`config.mk`:
```
export PLATFORM = asap7
export DESIGN_NAME = rc4_xor_stream
export DESIGN_NICKNAME = d
export VERILOG_FILES = /design/src/rtl/rc4_xor_stream.sv
export SDC_FILE = /design/constraint.sdc
export NUM_CORES = 1
export LEC_CHECK = 0
export BUFFER_PORTS_ARGS = -buffer_cell BUFx4_ASAP7_75t_R
export CAP_MARGIN = 20
export CORE_MARGIN = 1.2
export CORE_UTILIZATION = 55
export CORNER = BC
export CTS_BUF_LIST = BUFx16f_ASAP7_75t_R
export CTS_CLUSTER_SIZE = 25
export DETAILED_ROUTE_END_ITERATION = 8
export PLACE_DENSITY = 0.86
export SYNTH_ARGS = -nofsm -noshare
export SYNTH_HDL_FRONTEND = slang
export SYNTH_SLANG_ARGS = --single-unit
export TNS_END_PERCENT = 50
```
`constraint.sdc`:
```
# times in ps, capacitances in fF
create_clock -name clk -period 290 [get_ports clk]
set_input_delay 29 -clock clk [delete_from_list [all_inputs] [get_ports clk]]
set_output_delay 29 -clock clk [all_outputs]
set_load 1 [all_outputs]
```
`src/rtl/rc4_xor_stream.sv`:
```
// rc4_xor_stream
// ----------------------------------------------------------------------------
// This block is the consumer end of an RC4 keystream. It buffers keystream
// bytes in a small FIFO and XORs each byte with one incoming data byte. The
// result leaves on a valid/ready stream. Encryption and decryption use the
// same operation.
//
// Optional build macro: RC4_DROP_EN
//   When this macro is defined, a DROP state runs after start and before RUN.
//   DROP discards the first DROP_N keystream bytes (RC4-drop[n]).
//   When it is undefined, start goes directly to RUN and DROP_N is ignored.
//
// Ports:
//   clk, rst_n          clock (rising edge), asynchronous active-low reset
//   start, msg_len      start a message of msg_len bytes (sampled only in IDLE)
//   ks_valid/ks_ready   keystream input handshake, byte on ks_data
//   din_valid/din_ready data input handshake, byte on din
//   dout_valid/dout_ready  result output handshake, dout = din ^ keystream
//   busy                high whenever the block is not idle
//   done                one-cycle pulse at the end of a message
//   byte_cnt            data bytes accepted in the current message
module rc4_xor_stream #(
  parameter int FIFO_DEPTH = 4,
  parameter int LEN_W      = 8,
  parameter int DROP_N     = 256
) (
  input  logic             clk,
  input  logic             rst_n,
  input  logic             start,
  input  logic [LEN_W-1:0] msg_len,
  input  logic             ks_valid,
  input  logic [7:0]       ks_data,
  output logic             ks_ready,
  input  logic             din_valid,
  input  logic [7:0]       din,
  output logic             din_ready,
  output logic             dout_valid,
  output logic [7:0]       dout,
  input  logic             dout_ready,
  output logic             busy,
  output logic             done,
  output logic [LEN_W-1:0] byte_cnt
);

  localparam int PTR_W = $clog2(FIFO_DEPTH);
  localparam logic [PTR_W:0] FIFO_FULL_CNT = (PTR_W+1)'(FIFO_DEPTH);

  localparam logic [2:0] ST_IDLE  = 3'd0;
  localparam logic [2:0] ST_RUN   = 3'd1;
  localparam logic [2:0] ST_DRAIN = 3'd2;
  localparam logic [2:0] ST_DONE  = 3'd3;
`ifdef RC4_DROP_EN
  localparam logic [2:0] ST_DROP  = 3'd4;
  localparam int DROP_W = (DROP_N < 1) ? 1 : $clog2(DROP_N + 1);
`endif

  logic [2:0]       state;
  logic [2:0]       state_next;
  logic [7:0]       fifo_mem [FIFO_DEPTH];
  logic [PTR_W-1:0] wr_ptr;
  logic [PTR_W-1:0] rd_ptr;
  logic [PTR_W:0]   fifo_cnt;
  logic [LEN_W-1:0] len;

  logic fifo_full;
  logic fifo_empty;
  logic ks_push;
  logic din_pop;
  logic out_fire;
  logic last_byte;

  assign fifo_full  = (fifo_cnt == FIFO_FULL_CNT);
  assign fifo_empty = (fifo_cnt == '0);

  always_comb begin
    ks_ready = 1'b0;
    case (state)
      ST_RUN:  ks_ready = !fifo_full;
`ifdef RC4_DROP_EN
      ST_DROP: ks_ready = 1'b1;
`endif
      default: ks_ready = 1'b0;
    endcase
  end

  // A new byte is taken only when the output register is free or is emptied
  // this cycle, so the pipeline can run at one byte per cycle.
  assign din_ready = (state == ST_RUN) && !fifo_empty &&
                     (!dout_valid || dout_ready) && (byte_cnt < len);

  // Bytes consumed in DROP are discarded. They never enter the FIFO.
  assign ks_push   = ks_valid && ks_ready && (state == ST_RUN);
  assign din_pop   = din_valid && din_ready;
  assign out_fire  = dout_valid && dout_ready;
  assign last_byte = din_pop && ((byte_cnt + LEN_W'(1)) == len);

  assign busy = (state != ST_IDLE);
  assign done = (state == ST_DONE);

`ifdef RC4_DROP_EN
  logic [DROP_W-1:0] drop_cnt;

  always_ff @(posedge clk or negedge rst_n) begin
    if (!rst_n) begin
      drop_cnt <= '0;
    end else if (state == ST_IDLE) begin
      drop_cnt <= '0;
    end else if (state == ST_DROP && ks_valid) begin
      drop_cnt <= drop_cnt + DROP_W'(1);
    end
  end
`endif

  always_comb begin
    state_next = state;
    case (state)
      ST_IDLE: begin
        if (start) begin
          if (msg_len == '0) begin
            state_next = ST_DONE;
          end else begin
`ifdef RC4_DROP_EN
            state_next = (DROP_N < 1) ? ST_RUN : ST_DROP;
`else
            state_next = ST_RUN;
`endif
          end
        end
      end
`ifdef RC4_DROP_EN
      ST_DROP: begin
        if (ks_valid && (drop_cnt == DROP_W'(DROP_N - 1))) state_next = ST_RUN;
      end
`endif
      ST_RUN:   if (last_byte) state_next = ST_DRAIN;
      ST_DRAIN: if (out_fire) state_next = ST_DONE;
      ST_DONE:  state_next = ST_IDLE;
      default:  state_next = ST_IDLE;
    endcase
  end

  // The keystream storage has no reset. Only the pointers and the count need
  // to be reset.
  always_ff @(posedge clk) begin
    if (ks_push) fifo_mem[wr_ptr] <= ks_data;
  end

  always_ff @(posedge clk or negedge rst_n) begin
    if (!rst_n) begin
      state      <= ST_IDLE;
      wr_ptr     <= '0;
      rd_ptr     <= '0;
      fifo_cnt   <= '0;
      len        <= '0;
      byte_cnt   <= '0;
      dout       <= '0;
      dout_valid <= 1'b0;
    end else begin
      state <= state_next;

      // Keystream left over at the end of a message is flushed, so the next
      // message starts only with fresh bytes.
      if (state == ST_DONE) begin
        wr_ptr   <= '0;
        rd_ptr   <= '0;
        fifo_cnt <= '0;
      end else begin
        if (ks_push) wr_ptr <= wr_ptr + PTR_W'(1);
        if (din_pop) rd_ptr <= rd_ptr + PTR_W'(1);
        case ({ks_push, din_pop})
          2'b10:   fifo_cnt <= fifo_cnt + (PTR_W+1)'(1);
          2'b01:   fifo_cnt <= fifo_cnt - (PTR_W+1)'(1);
          default: fifo_cnt <= fifo_cnt;
        endcase
      end

      if (state == ST_IDLE && start) begin
        len      <= msg_len;
        byte_cnt <= '0;
      end else if (din_pop) begin
        byte_cnt <= byte_cnt + LEN_W'(1);
      end

      if (din_pop) begin
        dout       <= din ^ fifo_mem[rd_ptr];
        dout_valid <= 1'b1;
      end else if (dout_ready) begin
        dout_valid <= 1'b0;
      end
    end
  end

endmodule

```
# Word level (Yosys, flattened, before mapping)
# Memories as Yosys holds them, arrays and structs flattened.
# Cells that the tools add are included.
# W data, S select, Z words.
# totals
ram_bits,32
output_inout_bits,21
elab_cells,67
regBits,35
mem_count,1
inputBits,30
# memory_table
name,depth,word_bits,read_ports,rd_ports_with_merged_regs,write_ports,line,text
fifo_mem,4,8,1,0,1,59,logic [7:0] fifo_mem [FIFO_DEPTH];
# classes
addsub,5
magnitude_cmp,1
n_reduce_logical,23
muxes,18
n_eq_ne,10
n_bitwise,1
# op_table
op,n
$mux W8,2
$mux W3,4
$mux W2,5
$logic_and A1 B1 Y1,9
$pmux W3 S3,1
$add A8 B1 Y8 const B,1
$eq A8 B8 Y1,1
$logic_not A8 Y1,1
$lt A8 B8 Y1,1
$reduce_bool A2 Y1,4
$xor A8 B8 Y8,1
$eq A3 B2 Y1 const B,2
$logic_not A3 Y1,2
$ne A2 B2 Y1 const B,3
$pmux W3 S2,1
$reduce_bool A3 Y1,2
$mux W1,5
$add A2 B1 Y2 const B,2
$add A3 B1 Y3 const B,1
$eq A3 B1 Y1 const B,1
$eq A3 B3 Y1 const B,1
$logic_not A1 Y1,3
$reduce_and A3 Y1,1
$sub A3 B1 Y3 const B,1
3 further kinds,3

# Depth between registers and ports, before layout
# Gate-level depths: netlist of the first run.
# depth
depth_word,9
depth_mapped,10
ltp_nobuf,7

# Least setup slack after synthesis of the first run
# No wires, ideal clock.
# synth_path
path_kind,flip-flop to flip-flop
start,register fifo_cnt[1]
end,register dout[0]
n_path_buf,2
synth_period_minus_slack_ps,227.5
arrival_ps,212.9
t_required_ps,275.4
path_stages_with_launch,10
setup_ps,14.6
slack_ps,62.5
cell_sequence,DFFASRHQNx1 NAND3x1 AND4x1 OA211x2 AND3x1 BUFx6f AND2x4 BUFx6f AND3x1 AO21x2
# synth_via
elab_chain_len,6
# synth_rtl
item,line,text
"start, declared",62,logic [PTR_W:0] fifo_cnt;
"start signal, assigned",171,2'b10: fifo_cnt <= fifo_cnt + (PTR_W+1)'(1);
"start signal, assigned",172,2'b01: fifo_cnt <= fifo_cnt - (PTR_W+1)'(1);
"start signal, assigned",173,default: fifo_cnt <= fifo_cnt;
$logic_not A3 Y1,73,assign fifo_empty = (fifo_cnt == '0);
$logic_not A1 Y1,88,assign din_ready = (state == ST_RUN) && !fifo_empty &&
$logic_and A1 B1 Y1 (2 in series),88,
$logic_and A1 B1 Y1,89,(!dout_valid || dout_ready) && (byte_cnt < len);
$logic_and A1 B1 Y1,93,assign din_pop = din_valid && din_ready;
"end signal, assigned",185,dout <= din ^ fifo_mem[rd_ptr];
"end, declared",38,"output logic [7:0] dout,"
# Every way passes these cells.
# A chain may end at the register's enable or synchronous reset.

# Final worst setup path of the first run
# layout_path
start,register byte_cnt[5]
end,output port din_ready
# layout_via
elab_chain_len,2
# layout_rtl
item,line,text
"start, declared",42,output logic [LEN_W-1:0] byte_cnt
"start signal, assigned",181,byte_cnt <= byte_cnt + LEN_W'(1);
$lt A8 B8 Y1,89,
$logic_and A1 B1 Y1,89,
"end, declared",36,"output logic din_ready,"
# Every way passes these cells.

==> impl_metrics.ini, run 1 <==
[status]
status = completed

[cells_and_area]
final_cell_mix = NAND2x1 (57), BUFx4 (50), INVx1 (48)
fin_util_pct = 66.8
syn_to_final_growth_pct = 18.1
nNetsFinal = 509
fillers = 493
diodes = 0
final_layout_size_suffix_gt1_share_pct = 36.8
final_common_cell = NAND2x1

[route]
remaining_drc_errors = 0
antenna_left = 0
avgRoutedWirePerCell_um = 1.82
vias = 3720
totalWireLength_um = 1010
first_pass_iters = 4
via_per_inst = 6.69
dr.first_iter.drc_count = 73

[floorplan]
fp.dieH_um = 12.3
start_util_pct = 56.5
num_rows = 36
coreArea_um2 = 96.1
die_w_um = 12.3
num_io_pins = 51
die_area_um2 = 152

[timing]
max_freq_ghz = 3.75
max-slew-margin-rel_pct = 62.5
setup_violations = 0
finalCritPeriodShare_pct = 92.0
finClkSkew_ps = 3.95
slew_violations = 0
post-route-min-period_ps = 267
worst_slack_ps = 23.1
setup_tns_ps = 0
rsz0062_at_grt = no
hold_viol = 0
worstMarginPinSlew_ps = 120

[power]
internal_power_mw = 1.42
p_per_area_nw_per_um2 = 33700
power.sequential.fraction_pct = 32.6
ir_worst_vdd_mv = 12.2
combPwrFrac_pct = 45.9
p_leak_nw = 37.6
clkPwrFrac_pct = 21.5
switching_share_pct = 34.3
p_switching_uw = 742

[global_route]
grt_max_degree = 35
overflow = 0
grt_usage_pct = 8.54
grt_pass1_wl_um = 1690
grt_pass1_vias = 3658

[flow_run]
maxCapViolCount = 0

[logic_synthesis]
synthCells = 404
synth_xor_area_share_pct = 5.67
seq_area_frac_synth_pct = 40.9
yosysWarnings = 1
synth_compound_area_share_pct = 20.2
synth_top_cells_by_area = DFFASRHQNx1 (24%), DFFHQNx1 (17%), NAND2x1 (9.2%)
synthSimpleGateAreaFrac_pct = 23.8
synth_area_um2 = 54.3
synth_comb_area_leader = simple AND/OR/NAND/NOR gates
syn_area_per_cell_um2 = 0.134
yosysTopAreaCellShare_pct = 23.7
yosys.cell_types.count = 38
synth_fa_ha_area_share_pct = 0
yosysTopAreaCell = DFFASRHQNx1
synth-seq-cells = 66

[placement]
gp_congestion = 0.532
hpwlAfterDp_um = 743
pre_cts_slack_ps = 31.2
io_buffers = 50

[clock_network]
cts_setup_buffers = 0
cts_resized = 0
cts_buffers = 9
clock_latency_ps = 38
root_buffer = BUFx16f
hold_buffers = 0
cts_tree = done
numClockSinks = 66
cts.htree.levels = 3
clk_pin_slew_ps = 9
cts_max_path_buffers = 2

[hold_path]
hold_class = input pin to asynchronous set/reset pin

[setup_path]
critPathArrivalTime_ps = 238
endpoint_kind = output port
cp_max_fo = 9
start_kind = flip-flop
critPathKind = flip-flop to output port
cp.required_ps = 261
Yosys cell counts, drive strengths merged:
cell	count
TIEHI	1
OR4	5
DFFHQN	32
OR2	4
OAI21	13
AND2	15
NAND2	59
BUF	26
NAND3	2
AOI21	6
AOI22	1
XNOR2	17
AND3	23
DFFASRHQN	34
AND4	3
AO21	24
OA21	35
OA31	1
NOR3	1
OR5	1
OA211	20
AO22	1
INV	49
XOR2	2
NOR2	7
OAI22	1
OR3	21
critical path, stage by stage (launching register included):
cell and delay [ps]:
DFFASRHQNx1 58, INVx3 14, AND2x2 19, OR4x2 33, AO21x1 37, AND3x1 21
BUFx4 18
power by group through the flow:
stage / Combinational [mW] / Clock (mW) / Sequential, mW
6_report: 0.993 / 0.465 / 0.704
5_1_grt: 1.04 / 0.478 / 0.715
4_1_cts: 0.995 / 0.466 / 0.706
3_5_place_dp: 0.990 / 0 / 0.711
3_3_place_gp: 0.977 / 0 / 0.707
2_1_floorplan: 0.915 / 0 / 0.685
flip-flops by register name (all words and copies together) (netlist names):
signal and flops:
fifo_mem 32, byte_cnt 8, dout 8, len 8
fifo_cnt 3, rd_ptr 2, state 2, wr_ptr 2
dout_valid 1
cell families (layout without fill, tap and decap cells):
| kind of cell | count (synthesis) | after routing |
|---|---|---|
| other | 1 | 34 |
| buffers and inverters | 75 | 122 |
| and+or+nand+nor | 141 | 141 |
| DFF | 66 | 66 |
| AOI/OAI and AO/OA | 102 | 102 |
| xor gates and xnor gates | 19 | 19 |
metrics by stage:
stage	cells	power, mW	hold slack, ps	instance area (um2)
6_report	556	2.16	0.840	64.1
5_1_grt	556	2.23	5.03	64.1
4_1_cts	556	2.17	3.95	64.1
3_5_place_dp	540	1.70	42.5	60.7
3_3_place_gp	540	1.68	42.7	60.7
2_1_floorplan	437	1.60	12.1	55.7
path summary, 6_finish.rpt:
path,from,to,slack [ps],depth (start not counted)
setup / recovery,byte_cnt[5],din_ready,23,6
hold / removal,rst_n,len[4],0.8,1
setup reg to reg,byte_cnt[5],byte_cnt[6],28,7
hold reg to reg,fifo_mem[1][1],fifo_mem[1][1],46,2
max in group asynchronous,rst_n,len[7],266,1
min in group clk,msg_len[4],len[4],12,2
final cells by class:
class	count	area (um2)	area share, %
Multi-Input combinational cell	262	27.0	42.1
Sequential cell	66	22.2	34.7
Inverter	49	2.17	3.39
Clock inverter	7	0.554	0.864
Tap cell	72	2.10	3.27
Clock buffer	9	2.89	4.50
Timing Repair Buffer	57	5.72	8.91
Tie cell	34	1.49	2.32
layer usage:
metal	routed length, um	global-route usage [%]	vias to the layer above
M1	-	-	1443
M2	373	18.1	2062
M3	529	18.5	178
M4	78	2.40	37
M5	30	2.50	0
M6	0	0	0
M7	0	0	-
Note: power is estimated with default switching activity, not from simulation.
==> run 2, diff against run 1 <==
--- a/config.mk
+++ b/config.mk
@@ -8,12 +8,12 @@
 export BUFFER_PORTS_ARGS = -buffer_cell BUFx4_ASAP7_75t_R
 export CAP_MARGIN = 20
 export CORE_MARGIN = 1.2
-export CORE_UTILIZATION = 55
+export CORE_UTILIZATION = 46
 export CORNER = BC
 export CTS_BUF_LIST = BUFx16f_ASAP7_75t_R
 export CTS_CLUSTER_SIZE = 25
 export DETAILED_ROUTE_END_ITERATION = 8
-export PLACE_DENSITY = 0.86
+export PLACE_DENSITY = 0.75
 export SYNTH_ARGS = -nofsm -noshare
 export SYNTH_HDL_FRONTEND = slang
 export SYNTH_SLANG_ARGS = --single-unit
==> impl_metrics.ini, run 2 (synthesized netlist as in run 1, its figures left out) <==
[setup_path]
endpoint_kind = output port
critPathKind = flip-flop to output port
cp.required_ps = 261
critPathArrivalTime_ps = 242
critical-path-slowest-cell = DFFASRHQNx1
start_kind = flip-flop
cp_max_fo = 9
crit_chain = XNOR2x2, NAND2x1, OR4x2, AO21x1, AND3x1, BUFx4
max_stage_delay_ps = 55
r2r_cells = 7

[timing]
setup_violations = 0
post-route-min-period_ps = 271
hold_viol = 0
rsz0062_at_grt = no
slew_violations = 0
finClkSkew_ps = 4.65
finalCritPeriodShare_pct = 93.3
max_freq_ghz = 3.70
worstMarginPinSlew_ps = 116
max-slew-margin-rel_pct = 63.7
setup_tns_ps = 0
worst_slack_ps = 19.5

[route]
antenna_left = 0
totalWireLength_um = 1000
via_per_inst = 6.53
remaining_drc_errors = 0
avgRoutedWirePerCell_um = 1.79
vias = 3659
dr.first_iter.drc_count = 83
first_pass_iters = 3

[cells_and_area]
final_layout_size_suffix_gt1_share_pct = 36.3
multi_input_area_um2 = 27.0
ff_latch_area_um2 = 22.2
final_common_cell = NAND2x1
nNetsFinal = 507
largest_register_ffs = 32
syn_to_final_growth_pct = 18.4
diodes = 0
top_register = fifo_mem
final_cell_mix = NAND2x1 (57), BUFx4 (50), INVx1 (49)
fillers = 592

[floorplan]
die_w_um = 13.3
num_rows = 39
coreArea_um2 = 114
fp.dieH_um = 13.3
start_util_pct = 47.7
die_area_um2 = 176
num_io_pins = 51

[clock_network]
cts_tree = done
cts.htree.levels = 3
clock_latency_ps = 38
hold_buffers = 0
cts_setup_buffers = 0
cts_max_path_buffers = 2
cts_resized = 0
root_buffer = BUFx16f
numClockSinks = 66
clk_pin_slew_ps = 8
cts_buffers = 9

[global_route]
overflow = 0
grt_usage_pct = 7.15
grt_max_degree = 35
grt_pass1_vias = 3331
grt_pass1_wl_um = 1610

[placement]
hpwlAfterDp_um = 739
pre_cts_slack_ps = 29.6
gp_congestion = 0.522
io_buffers = 50

[power]
ir_worst_vdd_mv = 12.5
p_leak_nw = 37.5
p_per_area_nw_per_um2 = 33800

[flow_run]
maxCapViolCount = 0

[status]
status = completed

[hold_path]
hold_class = input pin to asynchronous set/reset pin
run 2: changes by cell type in the layout (fill, tap and decap cells not counted):
cell	change
INVx1	+1
BUFx3	-2
INVx6	-1
INVx3	-2
BUFx16f	+1
INVx2	+1
run 2: final cells by class:
| cell class | count | area share (%) |
|---|---|---|
| multi-input combinational | 262 | 42.0 |
| sequential | 66 | 34.6 |
| timing repair buffer | 55 | 8.62 |
| clock buffer | 10 | 4.99 |
| tap | 78 | 3.54 |
| inverter | 49 | 3.38 |
| tie | 34 | 2.31 |
| clock inverter | 6 | 0.612 |
run 2: critical path, delay by kind of cell (launching register included):
family	cells	cell delay, ps
AOI/OAI and AO/OA	1	38
xor gates and xnor gates	1	30
DFF	1	55
and+or+nand+nor	3	61
buffers and inverters	1	18
run 2: worst paths after layout:
path,from,to,slack [ps]
min in group clk,msg_len[3],len[3],12
max,byte_cnt[6],din_ready,19
min,rst_n,len[3],0.1
min reg2reg,fifo_mem[3][2],fifo_mem[3][2],45
max in group asynchronous,rst_n,fifo_cnt[1],267
max reg2reg,byte_cnt[6],byte_cnt[6],27
run 2: power by group:
part           switching (mW)  internal, mW
logic                   0.435         0.551
clock network           0.163         0.320
registers               0.131         0.574
total                   0.730          1.44
run 2: through the flow:
step                      cell area, um2  instances  utilization, %  hold WS [ps]  power [mW]
after floorplan                     55.7        437               -          12.1        1.60
after global placement              60.7        544            53.4          41.9        1.68
after detailed placement            60.7        544            53.4          42.0        1.70
after CTS                           64.3        560            56.5          3.44        2.18
after global routing                64.3        560            56.5          1.09        2.25
final                               64.3        560            56.5         0.123        2.17
run 2: metal layers:
layer  global-route usage [%]  up-vias  wire (um)
M3                       13.8      199        494
M6                          0        0          0
M7                          0        -          0
M5                       2.02        0         25
M4                       2.99       30         91
M1                          -     1439          -
M2                       16.3     1991        392
==> run 3, diff against run 2 <==
--- a/config.mk
+++ b/config.mk
@@ -10,7 +10,7 @@
 export CORE_MARGIN = 1.2
 export CORE_UTILIZATION = 46
 export CORNER = BC
-export CTS_BUF_LIST = BUFx16f_ASAP7_75t_R
+export CTS_BUF_LIST = BUFx8_ASAP7_75t_R
 export CTS_CLUSTER_SIZE = 25
 export DETAILED_ROUTE_END_ITERATION = 8
 export PLACE_DENSITY = 0.75
==> impl_metrics.ini, run 3 (synthesized netlist as in run 1, its figures left out) <==
[status]
status = completed

[clock_network]
cts_max_path_buffers = 2
numClockSinks = 66
cts_resized = 0
root_buffer = BUFx8
clk_pin_slew_ps = 11
clock_latency_ps = 40
cts.htree.levels = 3
cts_buffers = 9
cts_tree = done
hold_buffers = 1
cts_setup_buffers = 0

[setup_path]
r2r_cells = 7
endpoint_kind = output port
start_kind = flip-flop
cp.required_ps = 261
critPathKind = flip-flop to output port
cp_top_family = simple AND/OR/NAND/NOR gates
critical-path-slowest-cell = DFFASRHQNx1
crit_chain = XNOR2x2, NAND2x1, OR4x2, AO21x1, AND3x1, BUFx4
cp_max_fo = 9
critPathArrivalTime_ps = 245
setup.worst_path.start = byte_cnt[6]
r2r-end = byte_cnt[6]
max_stage_delay_ps = 57
worst-path-buf-inv = 1
reg2reg_from = byte_cnt[6]
rrSetupSlack_ps = 25

[timing]
setup_tns_ps = 0
worstMarginPinSlew_ps = 116
max_freq_ghz = 3.65
setup_violations = 0
slew_violations = 0
finClkSkew_ps = 2.15
rsz0062_at_grt = no
max-slew-margin-rel_pct = 63.9
hold_viol = 0
finalCritPeriodShare_pct = 94.5
post-route-min-period_ps = 274

[cells_and_area]
top_register = fifo_mem
largest_register_ffs = 32
diodes = 0
nNetsFinal = 508
final_cell_mix = NAND2x1 (57), BUFx4 (50), INVx1 (49)
final_common_cell = NAND2x1
fin_cells = 561
final_layout_size_suffix_gt1_share_pct = 36.4
syn_to_final_growth_pct = 15.9

[flow_run]
maxCapViolCount = 0

[route]
dr.first_iter.drc_count = 94
via_per_inst = 6.58
totalWireLength_um = 1010
vias = 3694
first_pass_iters = 4
antenna_left = 0
remaining_drc_errors = 0
avgRoutedWirePerCell_um = 1.79

[placement]
hpwlAfterDp_um = 739
io_buffers = 50
dp_cells = 544
gp_congestion = 0.522

[power]
p_per_area_nw_per_um2 = 31600
ir_worst_vdd_mv = 9.63
p_leak_nw = 35.9

[global_route]
grt_usage_pct = 7.11
grt_max_degree = 35
grt_pass1_vias = 3336
grt_pass1_wl_um = 1610
overflow = 0

[floorplan]
start_util_pct = 47.7
die_area_um2 = 176
coreArea_um2 = 114
die_w_um = 13.3
num_rows = 39
num_io_pins = 51
fp.dieH_um = 13.3

[hold_path]
hold_class = input pin to asynchronous set/reset pin
run 3: cell types whose count changed in the layout (fill, tap and decap cells not counted):
cell / change
BUFx16f: -10
BUFx2: +1
BUFx8: +10
INVx2: -1
INVx4: +1
run 3: layer usage:
| metal | vias up | track usage (%) | wire [um] |
|---|---|---|---|
| M7 | - | 0 | 0 |
| M6 | 0 | 0 | 0 |
| M5 | 0 | 1.95 | 24 |
| M4 | 33 | 2.90 | 87 |
| M3 | 197 | 13.8 | 493 |
| M2 | 2023 | 16.1 | 400 |
| M1 | 1441 | - | - |
run 3: worst max path at each step:
stage                  end  slack (ps)  depth (start not counted)
3_5_place_dp   byte_cnt[6]          30                          7
5_1_grt          din_ready           9                          6
6_report         din_ready          16                          6
4_1_cts          din_ready          15                          6
3_3_place_gp   byte_cnt[6]          32                          7
2_1_floorplan      dout[0]          62                          9
run 3: layout make-up:
cell class | count | area, um2
Timing Repair Buffer | 56 | 5.61
Fill cell | 592 | 50.8
Tie cell | 34 | 1.49
Multi-Input combinational cell | 262 | 27.0
Tap cell | 78 | 2.27
Inverter | 49 | 2.17
Clock inverter | 6 | 0.423
Sequential cell | 66 | 22.2
Clock buffer | 10 | 1.75
run 3: per-stage QoR:
stage,utilization [%],hold slack (ps),power (mW),setup WS [ps],instance area [um2]
after CTS,55.3,7.08,2.00,15.3,62.9
after global routing,55.3,6.73,2.06,8.96,62.9
after detailed placement,53.4,42.0,1.70,29.6,60.7
final,55.3,8.85,1.99,15.9,62.9
after floorplan,-,12.1,1.60,62.5,55.7
after global placement,53.4,41.9,1.68,32.5,60.7
run 3: worst reg2reg max path: stages, from the launching register on:
cell and delay [ps]:
DFFASRHQNx1 57, XNOR2x2 30, NAND2x1 9, OR4x2 31, AO21x1 38, NAND2x2 37, OR2x4 32, AND3x1 18
run 3: report_power, final:
group / switching [mW] / internal [mW]
sequential: 0.131 / 0.572
clock: 0.134 / 0.165
combinational: 0.436 / 0.551
total: 0.701 / 1.29
